==> config.mk <==
export PLATFORM = asap7
export DESIGN_NAME = oport_capture
export DESIGN_NICKNAME = d
export VERILOG_FILES = /design/src/rtl/oport_capture.sv
export SDC_FILE = /design/constraint.sdc
export NUM_CORES = 1
export LEC_CHECK = 0
export ABC_CLOCK_PERIOD_IN_PS = 225
export BUFFER_PORTS_ARGS = -buffer_cell BUFx2_ASAP7_75t_R
export CORE_MARGIN = 1.2
export CORE_UTILIZATION = 45
export CORNER = BC
export DETAILED_ROUTE_END_ITERATION = 10
export PLACE_DENSITY = 0.76
export SYNTH_ARGS = -nofsm -noshare
export SYNTH_HDL_FRONTEND = slang
export SYNTH_SLANG_ARGS = --single-unit
==> constraint.sdc <==
# times in ps, capacitances in fF
create_clock -name clk -period 225 [get_ports clk]
set_input_delay 22.5 -clock clk [delete_from_list [all_inputs] [get_ports clk]]
set_output_delay 22.5 -clock clk [all_outputs]
set_load 1 [all_outputs]
==> src/rtl/oport_capture.sv <==
// Watches a computer's output port and queues every value change into a small FIFO
// for a downstream consumer, counting changes lost while the FIFO is full.
module oport_capture #(
  parameter int WIDTH = 8,
  parameter int DEPTH = 8
) (
  input  logic                     clk,
  input  logic                     reset,
  input  logic [WIDTH-1:0]         oport,
  input  logic                     enable,
  output logic [WIDTH-1:0]         m_data,
  output logic                     m_valid,
  input  logic                     m_ready,
  output logic [$clog2(DEPTH):0]   count,
  output logic [7:0]               drops,
  output logic                     overflow
);

  localparam int AW = $clog2(DEPTH);
  localparam int CW = AW + 1;

  typedef enum logic [1:0] {
    DISARMED,
    PRIME,
    RUN
  } state_t;

  state_t           state;
  logic [WIDTH-1:0] last;
  logic [WIDTH-1:0] mem [DEPTH];
  logic [AW-1:0]    rd_ptr;
  logic [AW-1:0]    wr_ptr;

  logic change;
  logic full;
  logic pop;
  logic push;
  logic drop;

  // NOTE: every signal assigned here gets a value on every path; a missing default would infer a latch.
  always_comb begin
    change = 1'b0;
    if (state == RUN && enable && oport != last) change = 1'b1;
    full = (count == CW'(DEPTH));
    pop  = m_valid && m_ready;
    // A pop on the same edge frees the slot, so a full FIFO still accepts the push.
    push = change && (!full || pop);
    drop = change && full && !pop;
  end

  assign m_valid = (count != '0);

  // NOTE: sequential state is written with non-blocking assignments so every register samples pre-edge values.
  always_ff @(posedge clk or negedge reset) begin
    if (!reset) begin
      state <= DISARMED;
      last  <= '0;
    end else if (!enable) begin
      state <= DISARMED;
    end else begin
      case (state)
        DISARMED: state <= PRIME;
        PRIME: begin
          last  <= oport;
          state <= RUN;
        end
        RUN:      last  <= oport;
        default:  state <= DISARMED;
      endcase
    end
  end

  always_ff @(posedge clk or negedge reset) begin
    if (!reset) begin
      rd_ptr   <= '0;
      wr_ptr   <= '0;
      count    <= '0;
      m_data   <= '0;
      drops    <= '0;
      overflow <= 1'b0;
    end else begin
      if (push) wr_ptr <= wr_ptr + AW'(1);
      if (pop)  rd_ptr <= rd_ptr + AW'(1);

      case ({push, pop})
        2'b10:   count <= count + CW'(1);
        2'b01:   count <= count - CW'(1);
        default: count <= count;
      endcase

      // m_data is a register so it keeps the last byte shown once the FIFO drains.
      if (push && (count == '0 || (pop && count == CW'(1))))
        m_data <= oport;
      else if (pop && count > CW'(1))
        m_data <= mem[rd_ptr + AW'(1)];

      if (drop) begin
        overflow <= 1'b1;
        if (drops != 8'hFF) drops <= drops + 8'd1;
      end
    end
  end

  // NOTE: the storage array has no reset; occupancy and pointers alone decide which entries are meaningful.
  always_ff @(posedge clk) begin
    if (push) mem[wr_ptr] <= oport;
  end

endmodule

==> impl_metrics.json, run 1 <==
{
  "status": "finished with violations",
  "violations": "hold timing",
  "fin_cells": 646,
  "place_congestion": 0.5446,
  "grt_util_all_layers_pct": 6.743,
  "rows": 45,
  "timing.slew.headroom_pct": 56.78,
  "finalSetupTns_ps": 0,
  "die_h_um": 14.83,
  "wirelength_um": 1216,
  "skew_ps": 3.338,
  "synth_top_flop_cell": "DFFHQNx1",
  "r2r_end": "m_data[1]$_DFFE_PN0P_",
  "ff_latch_area_um2": 32.69,
  "worst_slew_pin_slew_ps": 138.3,
  "synthCells": 470,
  "grt_pass1_vias": 4118,
  "crit_arrival_ps": 255,
  "worst-path-stages": 7,
  "pre_cts_slack_ps": 1.479,
  "num_vias": 4434,
  "drv_slew": 0,
  "cts_made_buffers": 9,
  "start_kind": "flip-flop",
  "routed-wl-m3_um": 578,
  "crit_chain": "XNOR2x1, OR4x1, OA21x2, AND4x2, BUFx3, AND2x2, AO221x1",
  "ir_drop_mv": 8.217,
  "cts_tree": "done",
  "grt_pass1_wl_um": 1975,
  "ant_nets": 0,
  "power.density_nw_per_um2": 40180,
  "leakage_nw": 41.79,
  "endpoint": "m_data[1]$_DFFE_PN0P_",
  "cts_resized": 0,
  "clock-sinks": 101,
  "report.final.hold_viol_count": 8,
  "multi_input_area_um2": 32.60,
  "netlist.area_leader.share_pct": 26.82,
  "nets": 563,
  "maxCapViolCount": 0,
  "critPathBufInv": 1,
  "rsz0062_at_grt": "false",
  "critPathKind": "flip-flop to flip-flop",
  "syn_area_um2": 69.58,
  "required_ps": 262,
  "critPathLaunch": "last[0]$_DFFE_PN0P_",
  "cts_root_buf": "BUFx4",
  "pin_count": 34,
  "worstSkewPairLatency_ps": 50,
  "setup_viol": 0,
  "critPathTopFamily": "simple AND/OR/NAND/NOR gates",
  "reg2reg_depth": 7,
  "coreArea_um2": 150.2,
  "r2r_start": "last[0]$_DFFE_PN0P_",
  "path_clk_slew_ps": 23,
  "synthTopCellsByArea": "DFFHQNx1, DFFASRHQNx1, AO21x1, NOR2x1, XNOR2x2",
  "slowest_stage": "DFFASRHQNx1",
  "min_path_type": "primary input to asynchronous set/reset pin",
  "yosysUniqueCellTypes": 37,
  "gr-total-overflow": 0,
  "dp.cells": 625,
  "route.m4.wl_um": 123,
  "reg2reg_slack_ps": 7,
  "fin_ws_ps": 6.778,
  "yosys_warnings": 1,
  "hpwlAfterDp_um": 887.7,
  "drcViolationCount": 0,
  "nFillCells": 738,
  "wl_m2_um": 493,
  "antenna_cells": 0,
  "cts_htree_levels": 3,
  "worstPathMaxFanout": 6,
  "die_area_um2": 220.0,
  "wl_per_cell_um": 1.882,
  "drive_above_1_share_pct": 27.70,
  "fmax_ghz": 4.582,
  "fin_hold_ws_ps": -2.374,
  "yosysSeqAreaShare_pct": 46.98,
  "area_growth_pct": 12.34,
  "yosysTopAreaCell": "DFFHQNx1",
  "via_per_inst": 6.864,
  "clock_path_buffers": 2,
  "dr.pass1.iters": 3,
  "ys_seq_elements": 101,
  "drt_iter0_drc": 115,
  "async_flop_share_pct": 36.63,
  "cp-end-kind": "flip-flop",
  "syn_area_per_cell_um2": 0.1480,
  "start_util_pct": 46.31,
  "slowest_delay_ps": 51,
  "die_w_um": 14.83,
  "io_buffer_count": 33,
  "post-route-period-util_pct": 96.99,
  "fin_crit_ps": 218.2,
  "grt_max_degree": 38
}
[registers in the layout, indices dropped and copies added, names as in the netlist]
| name | count |
|---|---|
| overflow | 1 |
| drops | 8 |
| mem | 64 |
| state | 2 |
| last | 8 |
| rd_ptr | 3 |
| m_data | 8 |
| count | 4 |
| wr_ptr | 3 |
[kinds of logic after synthesis]
kind of cell,count (synthesis),share of synthesized area (%)
compound gates,146,21.77
simple gates,136,19.43
flops,101,46.98
buf+inv,63,6.245
xor+xnor,23,5.511
other cells,1,0.06287
[metrics by stage]
stage | hold slack (ps) | power, mW | instance area, µm² | utilization (%)
2_1_floorplan | 5.597 | 2.542 | 71.15 | -
3_3_place_gp | 37.41 | 2.722 | 75.89 | 50.51
3_5_place_dp | 37.89 | 2.743 | 75.89 | 50.51
4_1_cts | 1.399 | 3.140 | 77.97 | 51.90
5_1_grt | 1.718 | 3.243 | 78.16 | 52.02
6_report | -2.374 | 3.141 | 78.16 | 52.02
[worst min-delay path by stage]
stage / depth (start not counted) / to / slack [ps] / startpoint
2_1_floorplan: 0 / count[0]$_DFFE_PN0P_ / 6 / reset
3_3_place_gp: 2 / state[0]$_DFFE_PN0P_ / 37 / enable
3_5_place_dp: 1 / overflow$_DFFE_PN0P_ / 38 / overflow$_DFFE_PN0P_
4_1_cts: 3 / rd_ptr[1]$_DFFE_PN0P_ / 1 / m_ready
5_1_grt: 2 / m_data[4]$_DFFE_PN0P_ / 2 / reset
6_report: 2 / m_data[4]$_DFFE_PN0P_ / -2 / reset
[what timing repair did]
| item | CTS | global route |
|---|---|---|
| setup buffers | 0 | 1 |
| hold buffers | 3 | 0 |
| endpoints found under the hold margin | 38 | 0 |
| setup endpoints to repair | 0 | 38 |
[cells in the final DEF (no fill, tap or decap), types with 2 or more instances in the layout]
master,n
AO21x1,93
NOR2x1,81
DFFHQNx1,64
DFFASRHQNx1,37
TIEHIx1,37
BUFx2,36
BUFx3,28
INVx1,27
AND2x2,15
XNOR2x2,12
XNOR2x1,10
BUFx4,9
AND3x1,8
OA21x2,8
OA222x2,8
AO221x1,8
NAND2x1,6
AOI21x1,6
AND5x2,6
AO21x2,6
OR4x1,5
OAI21x1,5
OA211x2,5
OA22x2,4
INVx3,4
OR5x1,3
AND4x1,3
OR3x1,3
INVx5,2
INVx2,2
OR2x2,2
OAI22x1,2
NOR3x1,2
BUFx6f,2
[synthesized netlist by cell type, types with 2 or more instances]
master	instances
INVx2	2
OR4x1	5
AND3x1	8
NOR2x1	81
XNOR2x1	10
AOI21x1	6
AND2x2	15
AND5x2	6
AO21x1	93
OR3x1	3
BUFx2	24
OA222x2	8
DFFASRHQNx1	37
BUFx3	2
XNOR2x2	12
NAND2x1	6
OA211x2	5
OR5x1	3
AO21x2	6
INVx1	27
AND4x1	3
OAI22x1	2
OAI21x1	5
OR2x2	2
OA21x2	7
BUFx6f	7
NOR3x1	2
OA22x2	4
AO221x1	8
DFFHQNx1	64
[layer usage]
layer	global-route usage, %	share of wire, %
M3	13.18	48
M5	1.573	1.6
M4	2.545	10
M2	15.55	41
M7	0	0
M6	0	0
[layout make-up]
cell class                      count  share of cell area [%]
Clock inverter                      5                  0.5036
Tie cell                           37                   2.071
Inverter                           30                   1.791
Timing Repair Buffer               66                   6.864
Multi-Input combinational cell    306                   41.71
Sequential cell                   101                   41.82
Clock buffer                       11                   1.884
Tap cell                           90                   3.358
[where the power goes]
part	leakage, nW	total [mW]	internal [mW]	switching, mW
Combinational	27.1	1.34	0.755	0.588
Sequential	13.2	1.38	1.15	0.232
Clock	1.51	0.414	0.179	0.235
[worst register-to-register path: cells and delay by family, from the launching register on]
kind	cells	stage delay [ps]
xor gates and xnor gates	1	20
buffers and inverters	1	20
DFF	1	51
AOI/OAI and AO/OA	2	42
and+or+nand+nor	3	71
Power figures use the tool's default switching activity.
==> inputs of run 2 (changes only) <==
ABC_CLOCK_PERIOD_IN_PS = 220   (was 225)
PLACE_DENSITY = 0.74   (was 0.76)
SETUP_SLACK_MARGIN = 30.0   (was unset)
clock period = 220 ps   (was 225 ps; I/O delays follow)
==> impl_metrics.json, run 2 (synthesized netlist as in run 1, its figures left out) <==
{
  "status": "finished clean",
  "hpwlAfterDp_um": 890.8,
  "setup_viol": 0,
  "wl_per_cell_um": 1.990,
  "fmax_ghz": 4.601,
  "placed_cell_area_um2": 76.36,
  "cts_made_buffers": 9,
  "largest_reg_flops": 64,
  "coreArea_um2": 150.2,
  "cts_htree_levels": 3,
  "dr.pass1.iters": 3,
  "grt_util_all_layers_pct": 7.392,
  "final_common_cell": "AO21x1",
  "start_kind": "flip-flop",
  "reg2reg_depth": 8,
  "ir_drop_mv": 9.108,
  "rows": 45,
  "clock_path_buffers": 2,
  "fin_crit_ps": 217.3,
  "cp-end-kind": "flip-flop",
  "clock-sinks": 101,
  "slowest_delay_ps": 50,
  "skew_ps": 3.645,
  "min_path_type": "primary input to asynchronous set/reset pin",
  "ant_nets": 0,
  "critPathKind": "flip-flop to flip-flop",
  "post-route-period-util_pct": 98.78,
  "nets": 592,
  "utilization_pct": 55.55,
  "worst_slew_pin_slew_ps": 130.6,
  "die_h_um": 14.83,
  "place_congestion": 0.5573,
  "crit_chain": "XNOR2x1, OR4x1, BUFx3, OA21x2, AND4x1, BUFx10, NOR2x1, AO21x1",
  "area_growth_pct": 19.95,
  "power.density_nw_per_um2": 41660,
  "report.final.hold_viol_count": 0,
  "ff_latch_area_um2": 32.69,
  "fin_ws_ps": 2.676,
  "drive_above_1_share_pct": 33.68,
  "leakage_nw": 47.83,
  "drt_iter0_drc": 94,
  "final_cell_mix": "AO21x1, NOR2x1, DFFHQNx1",
  "pin_count": 34,
  "multi_input_area_um2": 34.53,
  "nFillCells": 720,
  "drv_slew": 0,
  "worstPathMaxFanout": 16,
  "start_util_pct": 46.31,
  "cts_root_buf": "BUFx4",
  "slowest_stage": "DFFASRHQNx1",
  "die_area_um2": 220.0,
  "drcViolationCount": 0,
  "pre_cts_slack_ps": -1.300,
  "crit_arrival_ps": 259,
  "num_vias": 4672,
  "path_clk_slew_ps": 22,
  "cts_tree": "done",
  "maxCapViolCount": 0,
  "regMostFlops": "mem",
  "grt_pass1_wl_um": 2138,
  "grt_pass1_vias": 4286,
  "antenna_cells": 0,
  "wirelength_um": 1343,
  "grt_max_degree": 38,
  "finalSetupTns_ps": 0,
  "gr-total-overflow": 0,
  "io_buffer_count": 33,
  "die_w_um": 14.83,
  "design_area_um2": 83.46,
  "via_per_inst": 6.921,
  "rsz0062_at_grt": "true",
  "required_ps": 262,
  "worstSkewPairLatency_ps": 50,
  "timing.slew.headroom_pct": 59.19
}
## run 2: layer usage
layer / wire [µm] / global-route usage (%) / vias to the layer above
M1: - / - / 1793
M2: 546 / 17.52 / 2611
M3: 668 / 14.35 / 247
M4: 108 / 2.563 / 21
M5: 19 / 1.518 / 0
M6: 0 / 0 / 0
M7: 0 / 0 / -
## run 2: what timing repair did
item | in CTS | in global routing
cloned | 5 | 0
resized for setup | 11 | 16
pin swaps | 28 | 25
setup buffers | 16 | 8
endpoints found under the setup margin | 86 | 87
endpoints found under the hold margin | 39 | 0
hold buffers | 3 | 0
## run 2: final timing paths
kind / endpoint / slack, ps / from
max: mem[6][7]$_DFFE_PP_ / 3 / last[5]$_DFFE_PN0P_
min: m_data[0]$_DFFE_PN0P_ / 0.02 / reset
max reg2reg: mem[6][7]$_DFFE_PP_ / 3 / last[5]$_DFFE_PN0P_
min reg2reg: overflow$_DFFE_PN0P_ / 38 / overflow$_DFFE_PN0P_
max in group asynchronous: last[3]$_DFFE_PN0P_ / 188 / reset
min in group clk: rd_ptr[1]$_DFFE_PN0P_ / 2 / m_ready
## run 2: final cells by class
cell class | count | share of cell area [%]
clock buffers | 14 | 2.952
tie cells | 37 | 1.939
multi-input cells | 310 | 41.37
well taps | 90 | 3.145
inverters | 30 | 1.677
repair buffers | 91 | 9.556
flip-flops and latches | 101 | 39.17
clock inverters | 2 | 0.1922
## run 2: stage by stage
stage          power (mW)  hold slack, ps  std cells
2_1_floorplan       2.613           5.097        506
4_1_cts             3.427          0.2639        667
3_5_place_dp        2.830           37.09        627
3_3_place_gp        2.814           36.94        627
5_1_grt             3.576          0.8202        675
6_report            3.477         0.02306        675
## run 2: where the power goes
group          internal (mW)  switching, mW  leakage [nW]
combinational          0.848          0.662          32.3
clock                  0.306          0.239          2.34
sequential              1.18          0.244          13.2
total                   2.33           1.14          47.8
## run 2: critical path, delay by kind of cell, from the launching register on
family | cells | cell delay [ps]
AO/OA/AOI/OAI | 2 | 37
buffers and inverters | 2 | 36
flip-flops | 1 | 50
AND/OR/NAND/NOR | 3 | 59
XOR/XNOR | 1 | 18
==> inputs of run 3 (changes only) <==
CORE_ASPECT_RATIO = 0.7   (was unset)
==> impl_metrics.json, run 3 (synthesized netlist as in run 1, its figures left out) <==
{
  "cp-end-kind": "flip-flop",
  "finalSetupTns_ps": -15.17,
  "cts_htree_levels": 3,
  "die_h_um": 12.80,
  "p_clk_share_pct": 14.8,
  "ir_drop_mv": 11.53,
  "cts_made_buffers": 9,
  "io_buffer_count": 33,
  "grt_pass1_vias": 4245,
  "rsz0062_at_grt": "true",
  "cts_root_buf": "BUFx4",
  "internal_power_mw": 2.283,
  "utilization_pct": 55.82,
  "drt_iter0_drc": 144,
  "via_per_inst": 7.437,
  "die_area_um2": 221.0,
  "hpwlAfterDp_um": 991.4,
  "violations": "hold timing, setup timing",
  "skew_ps": 4.769,
  "gr-total-overflow": 0,
  "area_growth_pct": 18.59,
  "r2r_end": "mem[6][3]$_DFFE_PP_",
  "nFillCells": 673,
  "placed_cell_area_um2": 75.80,
  "dr.pass1.iters": 4,
  "largest_reg_flops": 64,
  "switching_power_mw": 1.159,
  "wl_per_cell_um": 2.272,
  "nets": 595,
  "drive_above_1_share_pct": 33.33,
  "cts_tree": "done",
  "pwr-share-comb_pct": 43.8,
  "clock_path_buffers": 2,
  "start_kind": "flip-flop",
  "fin_cells": 662,
  "num_vias": 4923,
  "worst_slew_pin_slew_ps": 144.3,
  "die_w_um": 17.26,
  "regMostFlops": "mem",
  "place_congestion": 0.5637,
  "dp.cells": 610,
  "design_area_um2": 82.51,
  "timing.slew.headroom_pct": 54.91,
  "ant_nets": 0,
  "antenna_cells": 0,
  "fmax_ghz": 4.494,
  "power.density_nw_per_um2": 41710,
  "final_cell_mix": "AO21x1, NOR2x1, DFFHQNx1",
  "reg2reg_slack_ps": -3,
  "total_power_mw": 3.442,
  "post-route-period-util_pct": 101.1,
  "grt_max_degree": 38,
  "final_common_cell": "AO21x1",
  "pin_count": 34,
  "grt_util_all_layers_pct": 7.737,
  "status": "finished with violations",
  "required_ps": 262,
  "wirelength_um": 1504,
  "fin_ws_ps": -2.510,
  "worstPathMaxFanout": 8,
  "min_path_type": "primary input to asynchronous set/reset pin",
  "r2r_start": "last[0]$_DFFE_PN0P_",
  "rows": 37,
  "drv_slew": 0,
  "setup_viol": 11,
  "worstSkewPairLatency_ps": 52,
  "start_util_pct": 47.07,
  "reg2reg_depth": 8,
  "grt_pass1_wl_um": 2225,
  "pwr-share-seq_pct": 41.5,
  "maxCapViolCount": 0,
  "clock-sinks": 101,
  "report.final.hold_viol_count": 9,
  "coreArea_um2": 147.8,
  "p_sw_share_pct": 33.67,
  "fin_hold_ws_ps": -4.843,
  "path_clk_slew_ps": 24,
  "leakage_nw": 47.70,
  "fin_crit_ps": 222.5,
  "crit_arrival_ps": 265,
  "critPathKind": "flip-flop to flip-flop",
  "drcViolationCount": 0
}
==> run 3: cell types whose count changed in the layout (fill, tap and decap cells not counted), moves of 2 or more <==
cell and delta:
BUFx4f -2, AND4x2 +2, AND4x1 -2, BUFx3 +3
NOR2x2 -8, BUFx2 +2, INVx4 +3, NOR2x1 +8
==> run 3: what timing repair did <==
| item | in CTS | in global routing |
|---|---|---|
| gates resized for setup | 10 | 14 |
| endpoints found under the hold margin | 39 | 0 |
| pin swaps | 8 | 39 |
| gates cloned | 2 | 4 |
| hold buffers | 3 | 0 |
| setup endpoints to repair | 87 | 87 |
| setup buffers | 20 | 7 |
==> run 3: routing by layer <==
metal | wire length, µm | global-route usage (%) | vias to the layer above
M2 | 610 | 20.53 | 2745
M6 | 0 | 0 | 0
M7 | 0 | 0 | -
M1 | - | - | 1798
M5 | 25 | 1.668 | 0
M3 | 675 | 13.54 | 351
M4 | 192 | 2.261 | 29
==> run 3: final cells by class <==
class / instances / area [µm²] / area share [%]
timing repair buffer: 95 / 8.252 / 10.00
sequential: 101 / 32.69 / 39.62
clock inverter: 3 / 0.2624 / 0.3181
clock buffer: 13 / 2.100 / 2.545
tie: 37 / 1.618 / 1.961
tap: 74 / 2.158 / 2.615
inverter: 30 / 1.400 / 1.696
multi-input combinational: 309 / 34.03 / 41.24
==> run 3: critical path, stage by stage (launching register included) <==
cell and delay (ps):
DFFASRHQNx1 51, XNOR2x1 19, OR4x1 33, BUFx3 17, OA21x2 26, AND4x2 23
BUFx6f 20, NOR2x2 8, AO21x1 12
==> run 3: through the flow <==
| stage | hold slack [ps] | setup WS [ps] |
|---|---|---|
| after floorplan | 5.097 | 3.983 |
| after global placement | 36.92 | 0.4708 |
| after detailed placement | 37.25 | -5.976 |
| after CTS | 0.6720 | 2.993 |
| after global routing | 1.139 | -5.749 |
| final | -4.843 | -2.510 |
==> run 3: how the worst max path moves through the flow <==
stage | start | end | cells past startpoint
5_1_grt | last[0]$_DFFE_PN0P_ | mem[7][0]$_DFFE_PP_ | 8
2_1_floorplan | last[1]$_DFFE_PN0P_ | mem[5][6]$_DFFE_PP_ | 8
6_report | last[0]$_DFFE_PN0P_ | mem[6][3]$_DFFE_PP_ | 8
3_3_place_gp | last[1]$_DFFE_PN0P_ | mem[2][5]$_DFFE_PP_ | 6
4_1_cts | last[1]$_DFFE_PN0P_ | mem[4][6]$_DFFE_PP_ | 7
3_5_place_dp | last[1]$_DFFE_PN0P_ | mem[2][2]$_DFFE_PP_ | 6
==> run 3: power groups by stage <==
stage	Sequential, mW	Combinational (mW)	Clock, mW
finish	1.43	1.51	0.508
detailed placement	1.45	1.39	0
CTS	1.42	1.46	0.508
floorplan	1.40	1.21	0
global route	1.44	1.57	0.525
global placement	1.44	1.37	0
